`config.mk`:
```
export PLATFORM = ihp-sg13g2
export DESIGN_NAME = u_dec_stage
export DESIGN_NICKNAME = d
export VERILOG_FILES = /design/src/rtl/u_dec_stage.sv
export SDC_FILE = /design/constraint.sdc
export NUM_CORES = 1
export LEC_CHECK = 0
export ABC_AREA = 1
export BUFFER_PORTS_ARGS = -buffer_cell sg13g2_buf_2
export CAP_MARGIN = 0
export CORE_ASPECT_RATIO = 0.9
export CORE_MARGIN = 20
export CORE_UTILIZATION = 48
export DETAILED_ROUTE_END_ITERATION = 8
export PLACE_DENSITY = 0.82
export SLEW_MARGIN = 20
export SYNTH_ARGS = -nofsm -noshare
export SYNTH_HDL_FRONTEND = slang
export SYNTH_SLANG_ARGS = --single-unit
```
`constraint.sdc`:
```
create_clock -name clk -period 1.4 [get_ports clk]
set_input_delay 0 -clock clk [delete_from_list [all_inputs] [get_ports clk]]
set_output_delay 0 -clock clk [all_outputs]
set_load 0.1 [all_outputs]
```
`src/rtl/u_dec_stage.sv`:
```
// u_dec_stage: registered RV32I integer decode stage.
// Decodes OP, OP-IMM, LUI and AUIPC into an ALU op code and two operands.
// The results are held in a single valid/ready slot. A saturating counter
// records how many illegal instructions the stage has accepted.
module u_dec_stage #(
  parameter int CNT_W = 8
) (
  input  logic             clk,
  input  logic             rst_n,
  input  logic             flush,
  input  logic             if_valid,
  output logic             if_ready,
  input  logic [31:0]      if_instr,
  input  logic [31:0]      if_pc,
  output logic [4:0]       rs1_addr,
  output logic [4:0]       rs2_addr,
  input  logic [31:0]      rs1_data,
  input  logic [31:0]      rs2_data,
  output logic             ex_valid,
  input  logic             ex_ready,
  output logic [3:0]       alu_op,
  output logic [31:0]      alu_i1,
  output logic [31:0]      alu_i2,
  output logic [4:0]       rd_addr,
  output logic             rd_we,
  output logic             illegal,
  output logic [CNT_W-1:0] illegal_cnt
);

  localparam logic [6:0] OPC_OP    = 7'b0110011;
  localparam logic [6:0] OPC_OPIMM = 7'b0010011;
  localparam logic [6:0] OPC_LUI   = 7'b0110111;
  localparam logic [6:0] OPC_AUIPC = 7'b0010111;
  localparam logic [CNT_W-1:0] CNT_MAX = {CNT_W{1'b1}};
  localparam logic [CNT_W-1:0] CNT_ONE = {{(CNT_W-1){1'b0}}, 1'b1};

  logic [6:0]  opcode_s;
  logic [2:0]  f3_s;
  logic [6:0]  f7_s;
  logic [31:0] imm_i_s;
  logic [31:0] imm_u_s;
  logic [4:0]  rd_s;

  logic [3:0]  op_s;
  logic [31:0] i1_s;
  logic [31:0] i2_s;
  logic        legal_s;
  logic        we_s;
  logic        accept_s;

  logic             ex_valid_q, ex_valid_d;
  logic [3:0]       alu_op_q;
  logic [31:0]      alu_i1_q;
  logic [31:0]      alu_i2_q;
  logic [4:0]       rd_addr_q;
  logic             rd_we_q;
  logic             illegal_q;
  logic [CNT_W-1:0] cnt_q, cnt_d;

  assign opcode_s = if_instr[6:0];
  assign f3_s     = if_instr[14:12];
  assign f7_s     = if_instr[31:25];
  assign rd_s     = if_instr[11:7];
  assign imm_i_s  = {{20{if_instr[31]}}, if_instr[31:20]};
  assign imm_u_s  = {if_instr[31:12], 12'h000};

  assign rs1_addr = if_instr[19:15];
  assign rs2_addr = if_instr[24:20];

  // Only the held slot gates acceptance, so if_valid never feeds back into if_ready.
  assign if_ready = !ex_valid_q || ex_ready;
  assign accept_s = if_valid && if_ready && !flush;
  assign we_s     = legal_s && (rd_s != 5'd0);

  // Decode the offered instruction; anything not recognised keeps zeroed operands.
  always_comb begin
    op_s    = 4'b0000;
    i1_s    = 32'h0000_0000;
    i2_s    = 32'h0000_0000;
    legal_s = 1'b0;
    case (opcode_s)
      OPC_OP: begin
        if ((f7_s == 7'b0000000) ||
            ((f7_s == 7'b0100000) && ((f3_s == 3'b000) || (f3_s == 3'b101)))) begin
          legal_s = 1'b1;
          op_s    = {f7_s[5], f3_s};
          i1_s    = rs1_data;
          i2_s    = rs2_data;
        end else begin
          legal_s = 1'b0;
        end
      end
      OPC_OPIMM: begin
        case (f3_s)
          3'b101: begin
            if ((f7_s == 7'b0000000) || (f7_s == 7'b0100000)) begin
              legal_s = 1'b1;
              op_s    = {if_instr[30], 3'b101};
              i1_s    = rs1_data;
              i2_s    = imm_i_s;
            end else begin
              legal_s = 1'b0;
            end
          end
          3'b001: begin
            if (f7_s == 7'b0000000) begin
              legal_s = 1'b1;
              op_s    = 4'b0001;
              i1_s    = rs1_data;
              i2_s    = imm_i_s;
            end else begin
              legal_s = 1'b0;
            end
          end
          default: begin
            // Bit 30 is part of the immediate here: there is no SUBI.
            legal_s = 1'b1;
            op_s    = {1'b0, f3_s};
            i1_s    = rs1_data;
            i2_s    = imm_i_s;
          end
        endcase
      end
      OPC_LUI: begin
        legal_s = 1'b1;
        op_s    = 4'b0000;
        i1_s    = 32'h0000_0000;
        i2_s    = imm_u_s;
      end
      OPC_AUIPC: begin
        legal_s = 1'b1;
        op_s    = 4'b0000;
        i1_s    = if_pc;
        i2_s    = imm_u_s;
      end
      default: begin
        legal_s = 1'b0;
      end
    endcase
  end

  // Slot occupancy and illegal counter next state; flush outranks accept and drain.
  always_comb begin
    ex_valid_d = ex_valid_q;
    cnt_d      = cnt_q;
    if (flush) begin
      ex_valid_d = 1'b0;
    end else if (accept_s) begin
      ex_valid_d = 1'b1;
    end else if (ex_ready) begin
      ex_valid_d = 1'b0;
    end else begin
      ex_valid_d = ex_valid_q;
    end
    if (accept_s && !legal_s && (cnt_q != CNT_MAX)) begin
      cnt_d = cnt_q + CNT_ONE;
    end else begin
      cnt_d = cnt_q;
    end
  end

  // Slot state registers; decoded fields load only on accept and hold otherwise.
  always_ff @(posedge clk or negedge rst_n) begin
    if (!rst_n) begin
      ex_valid_q <= 1'b0;
      cnt_q      <= {CNT_W{1'b0}};
      alu_op_q   <= 4'b0000;
      alu_i1_q   <= 32'h0000_0000;
      alu_i2_q   <= 32'h0000_0000;
      rd_addr_q  <= 5'd0;
      rd_we_q    <= 1'b0;
      illegal_q  <= 1'b0;
    end else begin
      ex_valid_q <= ex_valid_d;
      cnt_q      <= cnt_d;
      if (accept_s) begin
        alu_op_q  <= op_s;
        alu_i1_q  <= i1_s;
        alu_i2_q  <= i2_s;
        rd_addr_q <= rd_s;
        rd_we_q   <= we_s;
        illegal_q <= !legal_s;
      end
    end
  end

  assign ex_valid    = ex_valid_q;
  assign alu_op      = alu_op_q;
  assign alu_i1      = alu_i1_q;
  assign alu_i2      = alu_i2_q;
  assign rd_addr     = rd_addr_q;
  assign rd_we       = rd_we_q;
  assign illegal     = illegal_q;
  assign illegal_cnt = cnt_q;

endmodule

```
# Word level (Yosys, flattened, before mapping)
# Cells that the tools add are included.
[totals]
out_inout_bits = 95
in_bits = 133
wordCells = 58
regBits = 84
[classes]
muxes = 23
add_sub_neg = 1
n_reduce_logical = 18
eq_ne = 8
[op_table]
columns = ["op", "count"]
rows = [
  ["32-bit two-way mux", 6],
  ["32-bit case mux with 3 select lines", 2],
  ["32-bit case mux with 2 select lines", 2],
  ["7-bit by 6-bit equality test with 1-bit output, second input constant", 3],
  ["4-bit case mux with 2 select lines", 2],
  ["7-bit by 5-bit equality test with 1-bit output, second input constant", 2],
  ["8-bit by 1-bit adder with 8-bit output, second input constant", 1],
  ["4-bit two-way mux", 2],
  ["8-bit != test, second input constant", 1],
  ["7-bit zero test", 1],
  ["1-bit two-way mux", 7],
  ["1-bit logical AND", 6],
  ["5-bit nonzero test", 1],
  ["1-bit logical OR", 4],
  ["3-bit by 1-bit equality test with 1-bit output, second input constant", 1],
  ["3-bit equality test, second input constant", 1],
  ["1-bit zero test", 3],
  ["3-bit zero test", 1],
  ["1-bit case mux with 3 select lines", 1],
  ["3-bit nonzero test", 1],
  ["1-bit case mux with 2 select lines", 1],
  ["2-bit OR reduction", 1],
]

# Longest topological paths before layout
# Gate-level depths: netlist of the first run.
[depth]
word_depth = 9
mapped_depth = 10
ltp_nobuf = 10

# Least setup slack after synthesis of the first run
# Ideal clock, no wire load.
[synth_timing]
path_kind = "register to register"
start = "register ex_valid_q, in the netlist ex_valid"
end = "register alu_i1_q[10], in the netlist alu_i1[10]"
required_ns = 1.272
path_buffers = 3
synth_period_minus_slack_ns = 1.896
setup_slack_ns = -0.496
path_stages_with_launch = 7
arrival_ns = 1.768
setup_time_ns = 0.128
cell_sequence = "dfrbpq_1 nand2b_1 nand2_1 buf_2 buf_1 buf_1 a22oi_1"
[synth_via]
elab_chain_cells = 4
[synth_lines]
columns = ["element", "line_no", "rtl"]
rows = [
  ["from (decl)", "51", "logic ex_valid_q, ex_valid_d;"],
  ["from (signal assigned)", "174", "ex_valid_q <= ex_valid_d;"],
  ["1-bit zero test", "71", "assign if_ready = !ex_valid_q || ex_ready;"],
  ["1-bit logical OR", "71", ""],
  ["named net if_ready", "12", "output logic if_ready,"],
  ["1-bit logical AND (2 in series)", "72", "assign accept_s = if_valid && if_ready && !flush;"],
  ["to (signal assigned)", "178", "alu_i1_q <= i1_s;"],
  ["to (decl)", "53", "logic [31:0] alu_i1_q;"],
]
# The timed path passes the listed nets, and every way through them passes these cells.
# A chain may end at the register's enable or synchronous reset.

# Final worst setup path of the first run
[layout_timing]
start = "input port if_instr[26]"
end = "register alu_i2_q[1], in the netlist alu_i2[1]"
[layout_via]
elab_chain_cells = 5
elab_cells_between_ends = 10
classes_between = "eq/ne: 1; mux: 5; reduce/logical: 4"
[layout_lines]
columns = ["element", "line_no", "rtl"]
rows = [
  ["from (decl)", "13", "input logic [31:0] if_instr,"],
  ["7-bit by 6-bit equality test with 1-bit output or 7-bit zero test (tied branches)", "n/a", ""],
  ["1-bit logical OR or 1-bit logical AND (tied branches)", "96, 84", ""],
  ["32-bit two-way mux or 1-bit logical OR (tied branches)", "96, 83", ""],
  ["32-bit case mux with 2 select lines or 32-bit two-way mux (tied branches)", "94, 83", ""],
  ["32-bit case mux with 3 select lines (*)", "81", "case (opcode_s)"],
  ["to (signal assigned)", "179", "alu_i2_q <= i2_s;"],
  ["to (decl)", "54", "logic [31:0] alu_i2_q;"],
]
# Mark *: on every way between the ends. The rest lies on a longest branch, timed or not.

==> key figures, run 1 <==
Status
  • Run status: finished, violations left
  • Violated checks: fanout limit

Yosys
  • Post-synthesis cell type count: 27
  • Synth Warn #: 1
  • Syn Area/Cell: between 15 and 20 µm²
  • Seq cells post-synth: 84
  • Register area share after synthesis: 0.530
  • Net Count, Synth: around 640
  • Post-Syn Instances: approximately 500
  • Mapped Area: approximately 0.0078 mm²

Setup path
  • Required @ worst endpoint: 1.63 ns
  • Worst Setup Start Kind: input pin
  • Worst setup EP type: flip-flop
  • WS Path Type: input pin to flip-flop
  • Arr. time, crit path: 1.60 ns
  • Critical path fanouts, max: 8

Floorplan
  • Die width: 174 µm
  • Full die area: 0.0280 mm²
  • N_taps: 0
  • Die Y-Extent: between 150 and 200 µm
  • Initial Utilization: 0.495
  • CORE AREA: between 0.015 and 0.02 mm²
  • Ports: ~230
  • Site Rows: 31

CTS
  • CTS tree: done
  • Clk sinks: 84
  • Clk buf depth: 2
  • CTS Root Cell: buf_4
  • Clock latency on the worst-skew pair: around 0.34 ns
  • Clk slew on worst S/H paths: 0.04 ns
  • CTS Buf Count: 17
  • Htree depth: 4

Layout
  • Area Overhead vs Synth: 65.8%
  • Area of the multi-input gates: approximately 0.0029 mm²
  • Final Cell Area: about 0.013 mm²
  • Share of layout cells above drive strength 1: 0.340
  • Post-layout net count: between 1,000 and 1,500
  • FILL cells: between 500 and 600
  • Sequential cell area: ~0.004 mm²
  • Most frequent cells in the layout: buf_2 (240), dlygate4sd3_1 (135), inv_1 (95), dfrbpq_1 (81), nand2_1 (70)
  • Most common cell after layout, fill and taps aside: buf_2
  • Ant. Diodes: 0

Power
  • P_leak: between 0.3 and 0.4 µW
  • Power per cell area: 607 mW/mm²
  • Max VDD drop: 12.5 mV

Routing
  • Vias per cell: 6.23
  • Vias: between 5,000 and 6,000
  • Iteration-0 DRC Markers: 512
  • WL per Instance: ~32 µm
  • Routed WL: 29,700 µm
  • DRC viols: 0
  • Routed Antenna Nets: 0
  • TritonRoute pass-1 iters: 5

Timing
  • Crit share post-route: 0.976
  • Hold_ws: about 0.042 ns
  • FMAX: about 730 MHz
  • Setup-failing EPs final: 0
  • Slew Viols, Final: 0
  • Max-fanout violation count: 1
  • Slew headroom: 0.894
  • Hold Violations, Final: 0
  • Minimum clock period: about 1.4 ns
  • Skew final: 0.00587 ns
  • Worst-Margin Slew: 0.266 ns

Job
  • Max-cap violations: 0

GRT
  • Largest net degree at the start of global routing: 17
  • Global-route wire length before repair: about 43,000 µm
  • Total track usage: 0.140
  • Initial antenna violation count: 0
  • Vias in the first global route: around 5,400
  • Grt total ovfl: 0

Placed design
  • IO buf count: 227
  • Placed Area: between 0.01 and 0.015 mm²
  • Post-DP HPWL: between 15,000 and 20,000 µm
  • Routability congestion estimate: approximately 0.58

Worst hold path
  • Hold Crit Class: input pin to flip-flop
-- worst paths after layout --
| kind | start | endpoint | slack, ns | cells after the start |
|---|---|---|---|---|
| worst max register to register | ex_valid | alu_i2[1] | 0.05 | 7 |
| worst max-delay path | if_instr[26] | alu_i2[1] | 0.03 | 13 |
| min in group asynchronous | rst_n | alu_i2[30] | 0.26 | 2 |
| worst min register to register | alu_i1[9] | alu_i1[9] | 0.30 | 2 |
| worst min-delay path | if_instr[14] | alu_op[3] | 0.04 | 5 |
| max in group asynchronous | rst_n | alu_i2[26] | 0.63 | 4 |
-- cells by family (layout without fill, tap and decap cells) --
| logic type | Yosys count | after routing | share of synthesized area |
|---|---|---|---|
| compound gates | 138 | 138 | 0.177 |
| xor+xnor | 5 | 5 | 0.00935 |
| buf+inv | 122 | 552 | 0.104 |
| flops | 84 | 84 | 0.530 |
| mux | 3 | 3 | 0.00701 |
| simple gates | 153 | 153 | 0.173 |
-- what timing repair did --
action | in CTS | in global routing
endpoints found under the setup margin | 1 | 21
setup buffers | 1 | 13
pin swaps | 1 | 5
hold endpoints to repair | 77 | 2
resized for setup | 0 | 15
hold buffers | 135 | 2
gates cloned | 0 | 0
-- metrics by stage --
step | TNS (ns) | cells | utilization | setup slack (ns) | power (µW)
5_1_grt | -0.00170 | 935 | 0.821 | -0.00170 | 8020
2_1_floorplan | -11.56 | 505 | - | -0.159 | 5320
3_3_place_gp | 0 | 757 | 0.639 | 0.0353 | 5840
6_report | 0 | 935 | 0.821 | 0.0338 | 7810
3_5_place_dp | 0 | 757 | 0.639 | 0.00283 | 5880
4_1_cts | 0 | 922 | 0.810 | 0.00650 | 7700
-- final cells by class --
class                   count  area share
clock buffers              17      0.0304
flip-flops and latches     84       0.320
clock inverters            12     0.00507
multi-input cells         299       0.223
inverters                  85      0.0362
repair buffers            438       0.386
-- cell usage after synthesis --
cell | instances | area share
nand2_1 | 72 | 0.067
inv_2 | 1 | 0.00093
inv_1 | 84 | 0.059
nand2b_1 | 2 | 0.0023
a21oi_2 | 1 | 0.0019
dfrbpq_1 | 84 | 0.53
nor2_2 | 2 | 0.0028
nand4_1 | 10 | 0.014
nand3_1 | 9 | 0.011
nor2_1 | 13 | 0.012
and2_1 | 1 | 0.0012
buf_1 | 27 | 0.025
nand2_2 | 34 | 0.048
xor2_1 | 3 | 0.0056
o21ai_1 | 8 | 0.0093
buf_4 | 3 | 0.0056
a21oi_1 | 65 | 0.076
nor3_2 | 3 | 0.0063
mux2_1 | 3 | 0.0070
xnor2_1 | 2 | 0.0037
buf_2 | 4 | 0.0047
or2_1 | 1 | 0.0012
a22oi_1 | 64 | 0.089
nor3_1 | 2 | 0.0023
buf_8 | 3 | 0.0091
nor2b_1 | 3 | 0.0035
nor4_1 | 1 | 0.0014
-- critical path: stages --
cell and delay [ns]:
buf_2 0.08, nor2_2 0.08, nand2_2 0.09, nor3_2 0.11, nand3_1 0.15, nand3_1 0.11, nand2_2 0.11, inv_2 0.07
buf_8 0.09, buf_2 0.13, nand2_1 0.09, a22oi_1 0.09, dlygate4sd3_1 0.39
-- power breakdown --
part	internal, µW	switching [µW]	total, µW
Clock	889	699	1590
Combinational	707	1740	2450
Sequential	3630	147	3780
Total	5230	2580	7810
-- routing by layer --
metal | share of wire | global-route usage | wire length, µm
Metal3 | 0.36 | 0.170 | 10500
Metal2 | 0.52 | 0.400 | 15600
Metal5 | 0.0026 | 0 | 76
Metal4 | 0.12 | 0.0207 | 3510
-- state kept, by name (all words and copies together) (netlist names) --
register / count
rd_we: 1
illegal_cnt: 8
ex_valid: 1
alu_i1: 32
rd_addr: 5
alu_op: 4
alu_i2: 32
illegal: 1
Note: power is estimated with default switching activity, not from simulation.
==> run 2: changes to the inputs <==
--- a/config.mk
+++ b/config.mk
@@ -9,7 +9,7 @@
 export BUFFER_PORTS_ARGS = -buffer_cell sg13g2_buf_2
 export CAP_MARGIN = 0
 export CORE_ASPECT_RATIO = 0.9
-export CORE_MARGIN = 20
+export CORE_MARGIN = 24
 export CORE_UTILIZATION = 48
 export DETAILED_ROUTE_END_ITERATION = 8
 export PLACE_DENSITY = 0.82
==> constraint.sdc (replaced) <==
create_clock -name clk -period 1.47 [get_ports clk]
set_input_delay 0 -clock clk [delete_from_list [all_inputs] [get_ports clk]]
set_output_delay 0 -clock clk [all_outputs]
set_load 0.1 [all_outputs]
==> run 2 against run 1 <==
Against the previous run: the run still ends with fanout limit unresolved; cell area down 1.0%; non-clock buffer count down 4; combinational power down 6%; sequential power down 5%; final cell count down 0.43%; sequential cell count unchanged; critical endpoint is now alu_i2[2].
==> key figures, run 2 (synthesized netlist as in run 1, its figures left out) <==
Routing
  • TritonRoute pass-1 iters: 5 (unchanged)
  • Vias per cell: 6.03 (was 6.23)
  • Routed WL: 29,700 µm (about the same)
  • DRC viols: 0 (unchanged)
  • DR WL Metal3: 10,900 µm (was 10,500 µm)
  • Routed Antenna Nets: 0 (unchanged)
  • Vias: 5,617 (was 5,829)
  • Iteration-0 DRC Markers: 582 (was 512)
  • Metal4 Routed Length: 2910 µm (was 3510 µm)
  • WL per Instance: 31.9 µm (was 31.8 µm)
  • Metal2 wire length: 15,800 µm (was 15,600 µm)

Placed design
  • Post-DP HPWL: 19,400 µm (was 18,400 µm)
  • Routability congestion estimate: 0.603 (was 0.581)
  • DP Worst Slack: 0.0723 ns (was 0.00283 ns)
  • Placed insts: 759 (was 757)
  • Placed Area: 0.0100 mm² (about the same)
  • IO buf count: 227 (unchanged)

Status
  • Violated checks: fanout limit (unchanged)
  • Run status: finished, violations left (unchanged)

Job
  • Max-cap violations: 0 (unchanged)

Timing
  • Hold_ws: 0.0591 ns (was 0.0416 ns)
  • Setup-failing EPs final: 0 (unchanged)
  • Minimum clock period: ~1.5 ns
  • Crit share post-route: 0.992
  • Skew final: 0.00629 ns (was 0.00587 ns)
  • Slew Viols, Final: 0 (unchanged)
  • Slew headroom: 0.891 (was 0.894)
  • Worst-Margin Slew: 0.274 ns (was 0.266 ns)
  • RSZ-0062 raised after global routing: yes
  • FMAX: approximately 700 MHz
  • Setup WS post-layout: 0.0118 ns (was 0.0338 ns)
  • Max-fanout violation count: 1 (unchanged)
  • Hold Violations, Final: 0 (unchanged)

GRT
  • Initial antenna violation count: 0 (unchanged)
  • Grt total ovfl: 0 (unchanged)
  • Global-route wire length before repair: 43,000 µm (was 43,200 µm)
  • Largest net degree at the start of global routing: 17 (unchanged)
  • Vias in the first global route: 5,433 (was 5,390)
  • Total track usage: 0.128 (was 0.140)

Worst hold path
  • Hold Crit Class: input pin to flip-flop (unchanged)

Layout
  • Ant. Diodes: 0 (unchanged)
  • Most common cell after layout, fill and taps aside: buf_2 (unchanged)
  • Share of layout cells above drive strength 1: 0.327 (was 0.340)
  • Area Overhead vs Synth: 64.1% (was 65.8%)
  • Most frequent cells in the layout: buf_2 (237), dlygate4sd3_1 (135), inv_1 (95), dfrbpq_1 (83), nand2_1 (69) (was buf_2 (240), dlygate4sd3_1 (135), inv_1 (95), dfrbpq_1 (81), nand2_1 (70))
  • Finished Layout Cells: 931 (was 935)
  • Final Util: 0.812 (was 0.821)
  • Final Cell Area: 0.0127 mm² (was 0.0129 mm²)
  • Post-layout net count: 1,054 (was 1,058)

Setup path
  • Worst Setup Start Kind: input pin (unchanged)
  • WS Path Type: input pin to flip-flop (unchanged)
  • Worst setup EP type: flip-flop (unchanged)
  • Arr. time, crit path: 1.67 ns (was 1.60 ns)
  • Critical path fanouts, max: 8 (unchanged)
  • Required @ worst endpoint: 1.69 ns (was 1.63 ns)
  • R2r setup slk: 0.09 ns (was 0.05 ns)

Power
  • Max VDD drop: 17.1 mV (was 12.5 mV)
  • Gate power share: 0.312 (was 0.313)
  • P_leak: 0.319 µW (was 0.321 µW)
  • Cell-internal power: 4950 µW (was 5230 µW)
  • Seq pwr share: 0.486 (was 0.484)
  • Switch Pwr: 2440 µW (was 2580 µW)
  • Clock power share: 0.203 (about the same)
  • Switching Share: 0.330 (was 0.331)
  • Power per cell area: 580 mW/mm² (was 607 mW/mm²)

CTS
  • Htree depth: 4 (unchanged)
  • Clk sinks: 84 (unchanged)
  • Clk slew on worst S/H paths: 0.04 ns (about the same)
  • Clk buf depth: 2 (unchanged)
  • CTS tree: done (unchanged)
  • CTS Root Cell: buf_4 (unchanged)
  • Clock latency on the worst-skew pair: 0.33 ns (was 0.34 ns)
  • CTS Buf Count: 17 (unchanged)

Floorplan
  • N_taps: 0 (unchanged)
  • Full die area: 0.0307 mm² (was 0.0280 mm²)
  • CORE AREA: 0.0157 mm² (unchanged)
  • Site Rows: 31 (unchanged)
  • Ports: 228 (unchanged)
  • Die width: 182 µm (was 174 µm)
  • Die Y-Extent: 169 µm (was 161 µm)
  • Initial Utilization: 0.495 (unchanged)
==> run 2: final timing paths <==
check / start / end / cells after the start
worst max-delay path: if_instr[31] / alu_i2[2] / 13
worst min-delay path: if_instr[14] / alu_op[3] / 5
worst max register to register: ex_valid / alu_i2[25] / 8
worst min register to register: alu_i1[25] / alu_i1[25] / 2
max in group asynchronous: rst_n / alu_i1[8] / 4
min in group asynchronous: rst_n / alu_i2[4] / 2
==> run 2: repair_timing <==
action / CTS / global route
endpoints found under the hold margin: 78 / 0
endpoints found under the setup margin: 0 / 18
resized for setup: 0 / 5
hold buffers: 135 / 0
setup buffers: 0 / 9
==> run 2: critical path: stages <==
cell	delay, ns
buf_2	0.08
nor2_1	0.10
nand2_2	0.12
nor3_2	0.10
nand3_1	0.15
nand3_1	0.12
nand2_2	0.12
inv_4	0.08
buf_8	0.10
buf_2	0.11
nand2_1	0.08
a22oi_1	0.11
dlygate4sd3_1	0.41
==> run 2: metal layers <==
layer / part of all wire / track usage / vias to the layer above
Metal3: 0.37 / 0.163 / 400
Metal5: 0 / 0 / -
Metal1: - / - / 2570
Metal2: 0.53 / 0.355 / 2647
Metal4: 0.098 / 0.0174 / 0
==> run 2: power groups by stage <==
stage / registers (µW) / logic (µW) / clock network, µW
6_report: 3590 / 2300 / 1500
5_1_grt: 3610 / 2400 / 1600
4_1_cts: 3580 / 2260 / 1480
3_5_place_dp: 3600 / 2010 / 0
3_3_place_gp: 3590 / 1990 / 0
2_1_floorplan: 4710 / 363 / 0
==> run 2: cell type report <==
cell class / instances / area (µm²)
clock buffers: 17 / 392
clock inverters: 12 / 65.3
fillers: 560 / 2940
inverters: 85 / 470
multi-input cells: 299 / 2850
flip-flops and latches: 84 / 4120
repair buffers: 434 / 4850
==> run 2: per-stage QoR <==
| stage | TNS (ns) | power, µW |
|---|---|---|
| after global placement | 0 | 5580 |
| final | 0 | 7400 |
| after global routing | -0.0809 | 7610 |
| after detailed placement | 0 | 5610 |
| after floorplan | -6.03 | 5070 |
| after CTS | 0 | 7320 |
==> run 3: changes to the inputs <==
==> config.mk (replaced) <==
export PLATFORM = ihp-sg13g2
export DESIGN_NAME = u_dec_stage
export DESIGN_NICKNAME = d
export VERILOG_FILES = /design/src/rtl/u_dec_stage.sv
export SDC_FILE = /design/constraint.sdc
export NUM_CORES = 1
export LEC_CHECK = 0
export CAP_MARGIN = 0
export CORE_ASPECT_RATIO = 0.9
export CORE_MARGIN = 24
export CORE_UTILIZATION = 50
export DETAILED_ROUTE_END_ITERATION = 8
export DONT_BUFFER_PORTS = 1
export PLACE_DENSITY = 0.68
export SLEW_MARGIN = 20
export SYNTH_ARGS = -nofsm -noshare
export SYNTH_HDL_FRONTEND = slang
export SYNTH_SLANG_ARGS = --single-unit
==> constraint.sdc (replaced) <==
create_clock -name clk -period 1.47 [get_ports clk]
set_input_delay 0.147 -clock clk [delete_from_list [all_inputs] [get_ports clk]]
set_output_delay 0.147 -clock clk [all_outputs]
set_load 0.1 [all_outputs]
==> run 3 against run 2 <==
Against the previous run: the flow still finishes with violations (fanout limit); clock skew down 0.0042 ns; total power down 6.9%; die area down 5.0%; combinational power shrank 19%.
==> key figures, run 3 <==
Routing
  • TritonRoute pass-1 iters: 6 (was 5)
  • Iteration-0 DRC Markers: 339 (was 582)
  • WL per Instance: 34.2 µm (was 31.9 µm)
  • DRC viols: 0 (unchanged)
  • Routed WL: 24,200 µm (was 29,700 µm)
  • Vias: 4,513 (was 5,617)
  • Routed Antenna Nets: 0 (unchanged)
  • Vias per cell: 6.37 (was 6.03)

Setup path
  • Worst setup EP type: flip-flop (unchanged)
  • Worst Setup Start Kind: input pin (unchanged)
  • Arr. time, crit path: 1.61 ns (was 1.67 ns)
  • Worst R2R Path Depth: 7 (was 8)
  • Required @ worst endpoint: 1.66 ns (was 1.69 ns)
  • Critical path fanouts, max: 8 (unchanged)
  • Worst-path cell chain: nand2b_1 > or3_1 > nor3_2 > buf_1 > buf_2 > a22oi_1 > dlygate4sd3_1 > a22oi_1 (was buf_2 > nor2_1 > nand2_2 > nor3_2 > nand3_1 > nand3_1 > nand2_2 > inv_4 > buf_8 > buf_2 > nand2_1 > a22oi_1 > dlygate4sd3_1)
  • CP max-delay cell: dlygate4sd3_1 (unchanged)
  • Slowest stage delay, CP: 0.40 ns (was 0.41 ns)
  • Most frequent CP cell: a22oi_1
  • WS Path Type: input pin to flip-flop (unchanged)

GRT
  • Initial antenna violation count: 0 (unchanged)
  • Largest net degree at the start of global routing: 85 (was 17)
  • Grt total ovfl: 0 (unchanged)
  • Vias in the first global route: 4,512 (was 5,433)
  • Total track usage: 0.109 (was 0.128)
  • Global-route wire length before repair: 34,700 µm (was 43,000 µm)

Yosys
  • Syn Area/Cell: 16.9 µm² (was 15.4 µm²)
  • Synth top area share: 0.546 (was 0.530)
  • Area leader, netlist: dfrbpq_1 (unchanged)
  • Seq cells post-synth: 84 (unchanged)
  • Post-Syn Instances: 447 (was 505)
  • Most instantiated library cell after synthesis: a22oi_1
  • Synth Warn #: 1 (unchanged)
  • Synth Flop Type: dfrbpq_1 (unchanged)
  • Mapped Area: 0.00754 mm² (was 0.00777 mm²)
  • Post-synthesis cell type count: 30 (was 27)
  • Synth top area cells: dfrbpq_1 (55%), a22oi_1 (12%), o21ai_1 (5.9%) (was dfrbpq_1 (53%), a22oi_1 (8.9%), a21oi_1 (7.6%))
  • Register area share after synthesis: 0.546 (was 0.530)
  • Net Count, Synth: 580 (was 638)
  • Synth top cells by count: a22oi_1 (86), dfrbpq_1 (84), inv_1 (63) (was dfrbpq_1 (84), inv_1 (84), nand2_1 (72))

CTS
  • CTS Buf Count: 17 (unchanged)
  • Clk buf depth: 2 (unchanged)
  • CTS Root Cell: buf_4 (unchanged)
  • Htree depth: 4 (unchanged)
  • CTS tree: done (unchanged)
  • Clk slew on worst S/H paths: 0.04 ns (about the same)
  • Clk sinks: 84 (unchanged)
  • Clock latency on the worst-skew pair: 0.33 ns (about the same)

Floorplan
  • Full die area: 0.0292 mm² (was 0.0307 mm²)
  • Die Y-Extent: 164 µm (was 169 µm)
  • Ports: 228 (unchanged)
  • N_taps: 0 (unchanged)
  • Initial Utilization: 0.515 (was 0.495)
  • Die width: 177 µm (was 182 µm)
  • Site Rows: 30 (was 31)
  • CORE AREA: 0.0146 mm² (was 0.0157 mm²)

Timing
  • Setup-failing EPs final: 0 (unchanged)
  • FMAX: 701 MHz (was 686 MHz)
  • Max-fanout violation count: 3 (was 1)
  • Slew headroom: 0.741 (was 0.891)
  • Minimum clock period: 1.43 ns (was 1.46 ns)
  • Worst-Margin Slew: 0.649 ns (was 0.274 ns)
  • Fin Setup TNS: 0 ns (unchanged)
  • Crit share post-route: 0.971 (was 0.992)
  • Slew Viols, Final: 0 (unchanged)
  • Hold Violations, Final: 0 (unchanged)
  • Setup WS post-layout: 0.0433 ns (was 0.0118 ns)
  • RSZ-0062 raised after global routing: yes (unchanged)
  • Skew final: 0.00213 ns (was 0.00629 ns)

Placed design
  • IO buf count: 0 (was 227)
  • DP Worst Slack: -0.0429 ns (was 0.0723 ns)
  • Placed insts: 550 (was 759)
  • Routability congestion estimate: 0.633 (was 0.603)
  • Post-DP HPWL: 16,500 µm (was 19,400 µm)

Layout
  • Most common cell after layout, fill and taps aside: buf_1 (was buf_2)
  • Area Overhead vs Synth: 42.4% (was 64.1%)
  • Ant. Diodes: 0 (unchanged)
  • Finished Layout Cells: 708 (was 931)
  • Post-layout net count: 831 (was 1,054)
  • Most frequent cells in the layout: buf_1 (134), dlygate4sd3_1 (125), a22oi_1 (86), dfrbpq_1 (83), inv_1 (75) (was buf_2 (237), dlygate4sd3_1 (135), inv_1 (95), dfrbpq_1 (83), nand2_1 (69))
  • Share of layout cells above drive strength 1: 0.0579 (was 0.327)

Power
  • Power per cell area: 642 mW/mm² (was 580 mW/mm²)
  • Max VDD drop: 7.52 mV (was 17.1 mV)
  • P_leak: 0.337 µW (was 0.319 µW)

Job
  • Max-cap violations: 0 (unchanged)

Status
  • Run status: finished, violations left (unchanged)
  • Violated checks: fanout limit (unchanged)

Worst hold path
  • Hold Crit Class: input pin to flip-flop (unchanged)
  • Hold depth: 4 (was 5)
run 3: final cells by class:
type,instances,area (µm²)
Clock buffer,17,392
Fill cell,619,3910
Inverter,63,343
Multi-Input combinational cell,257,2610
Sequential cell,84,4120
Timing Repair Buffer,275,3210
Clock inverter,12,65.3
run 3: worst paths after layout:
| check | start | end | slack (ns) |
|---|---|---|---|
| max in group asynchronous | rst_n | alu_i2[31] | 0.56 |
| max | if_instr[3] | alu_i2[29] | 0.04 |
| min in group asynchronous | rst_n | illegal_cnt[2] | 0.07 |
| max reg2reg | ex_valid | alu_i1[23] | 0.07 |
| min reg2reg | alu_op[2] | alu_op[2] | 0.28 |
| min | if_instr[12] | alu_op[0] | 0.02 |
run 3: power breakdown:
| group | internal [µW] | switching (µW) |
|---|---|---|
| Combinational | 456 | 1410 |
| Clock | 845 | 624 |
| Sequential | 3440 | 111 |
run 3: layer usage:
layer	routed length, µm	track usage	vias to the layer above
Metal3	9850	0.155	204
Metal1	-	-	2155
Metal5	33	0	-
Metal4	1470	0.00805	6
Metal2	12900	0.288	2148
run 3: critical path: cells and delay by family:
| family | cells | cell delay (ns) |
|---|---|---|
| compound gates | 2 | 0.19 |
| buf+inv | 3 | 0.77 |
| simple gates | 3 | 0.51 |
run 3: metrics by stage:
step	total power (µW)	hold slack [ns]	utilization	instance area, µm²
2_1_floorplan	4930	0.200	-	7570
4_1_cts	6830	-0.0605	0.717	10500
3_5_place_dp	5140	0.202	0.555	8130
3_3_place_gp	5110	0.203	0.555	8120
5_1_grt	7110	0.00177	0.733	10700
6_report	6890	0.0220	0.733	10700
run 3: kinds of logic after synthesis:
logic type,count (synthesis),synth area share
flops,84,0.546
mux,5,0.0120
simple gates,69,0.0845
buf+inv,106,0.110
compound gates,175,0.231
xor+xnor,8,0.0154
run 3: what timing repair did:
action | 4_1_cts | 5_1_grt
hold endpoints to repair | 131 | 70
setup buffers | 0 | 3
setup endpoints to repair | 0 | 39
resized for setup | 0 | 9
hold buffers | 117 | 9
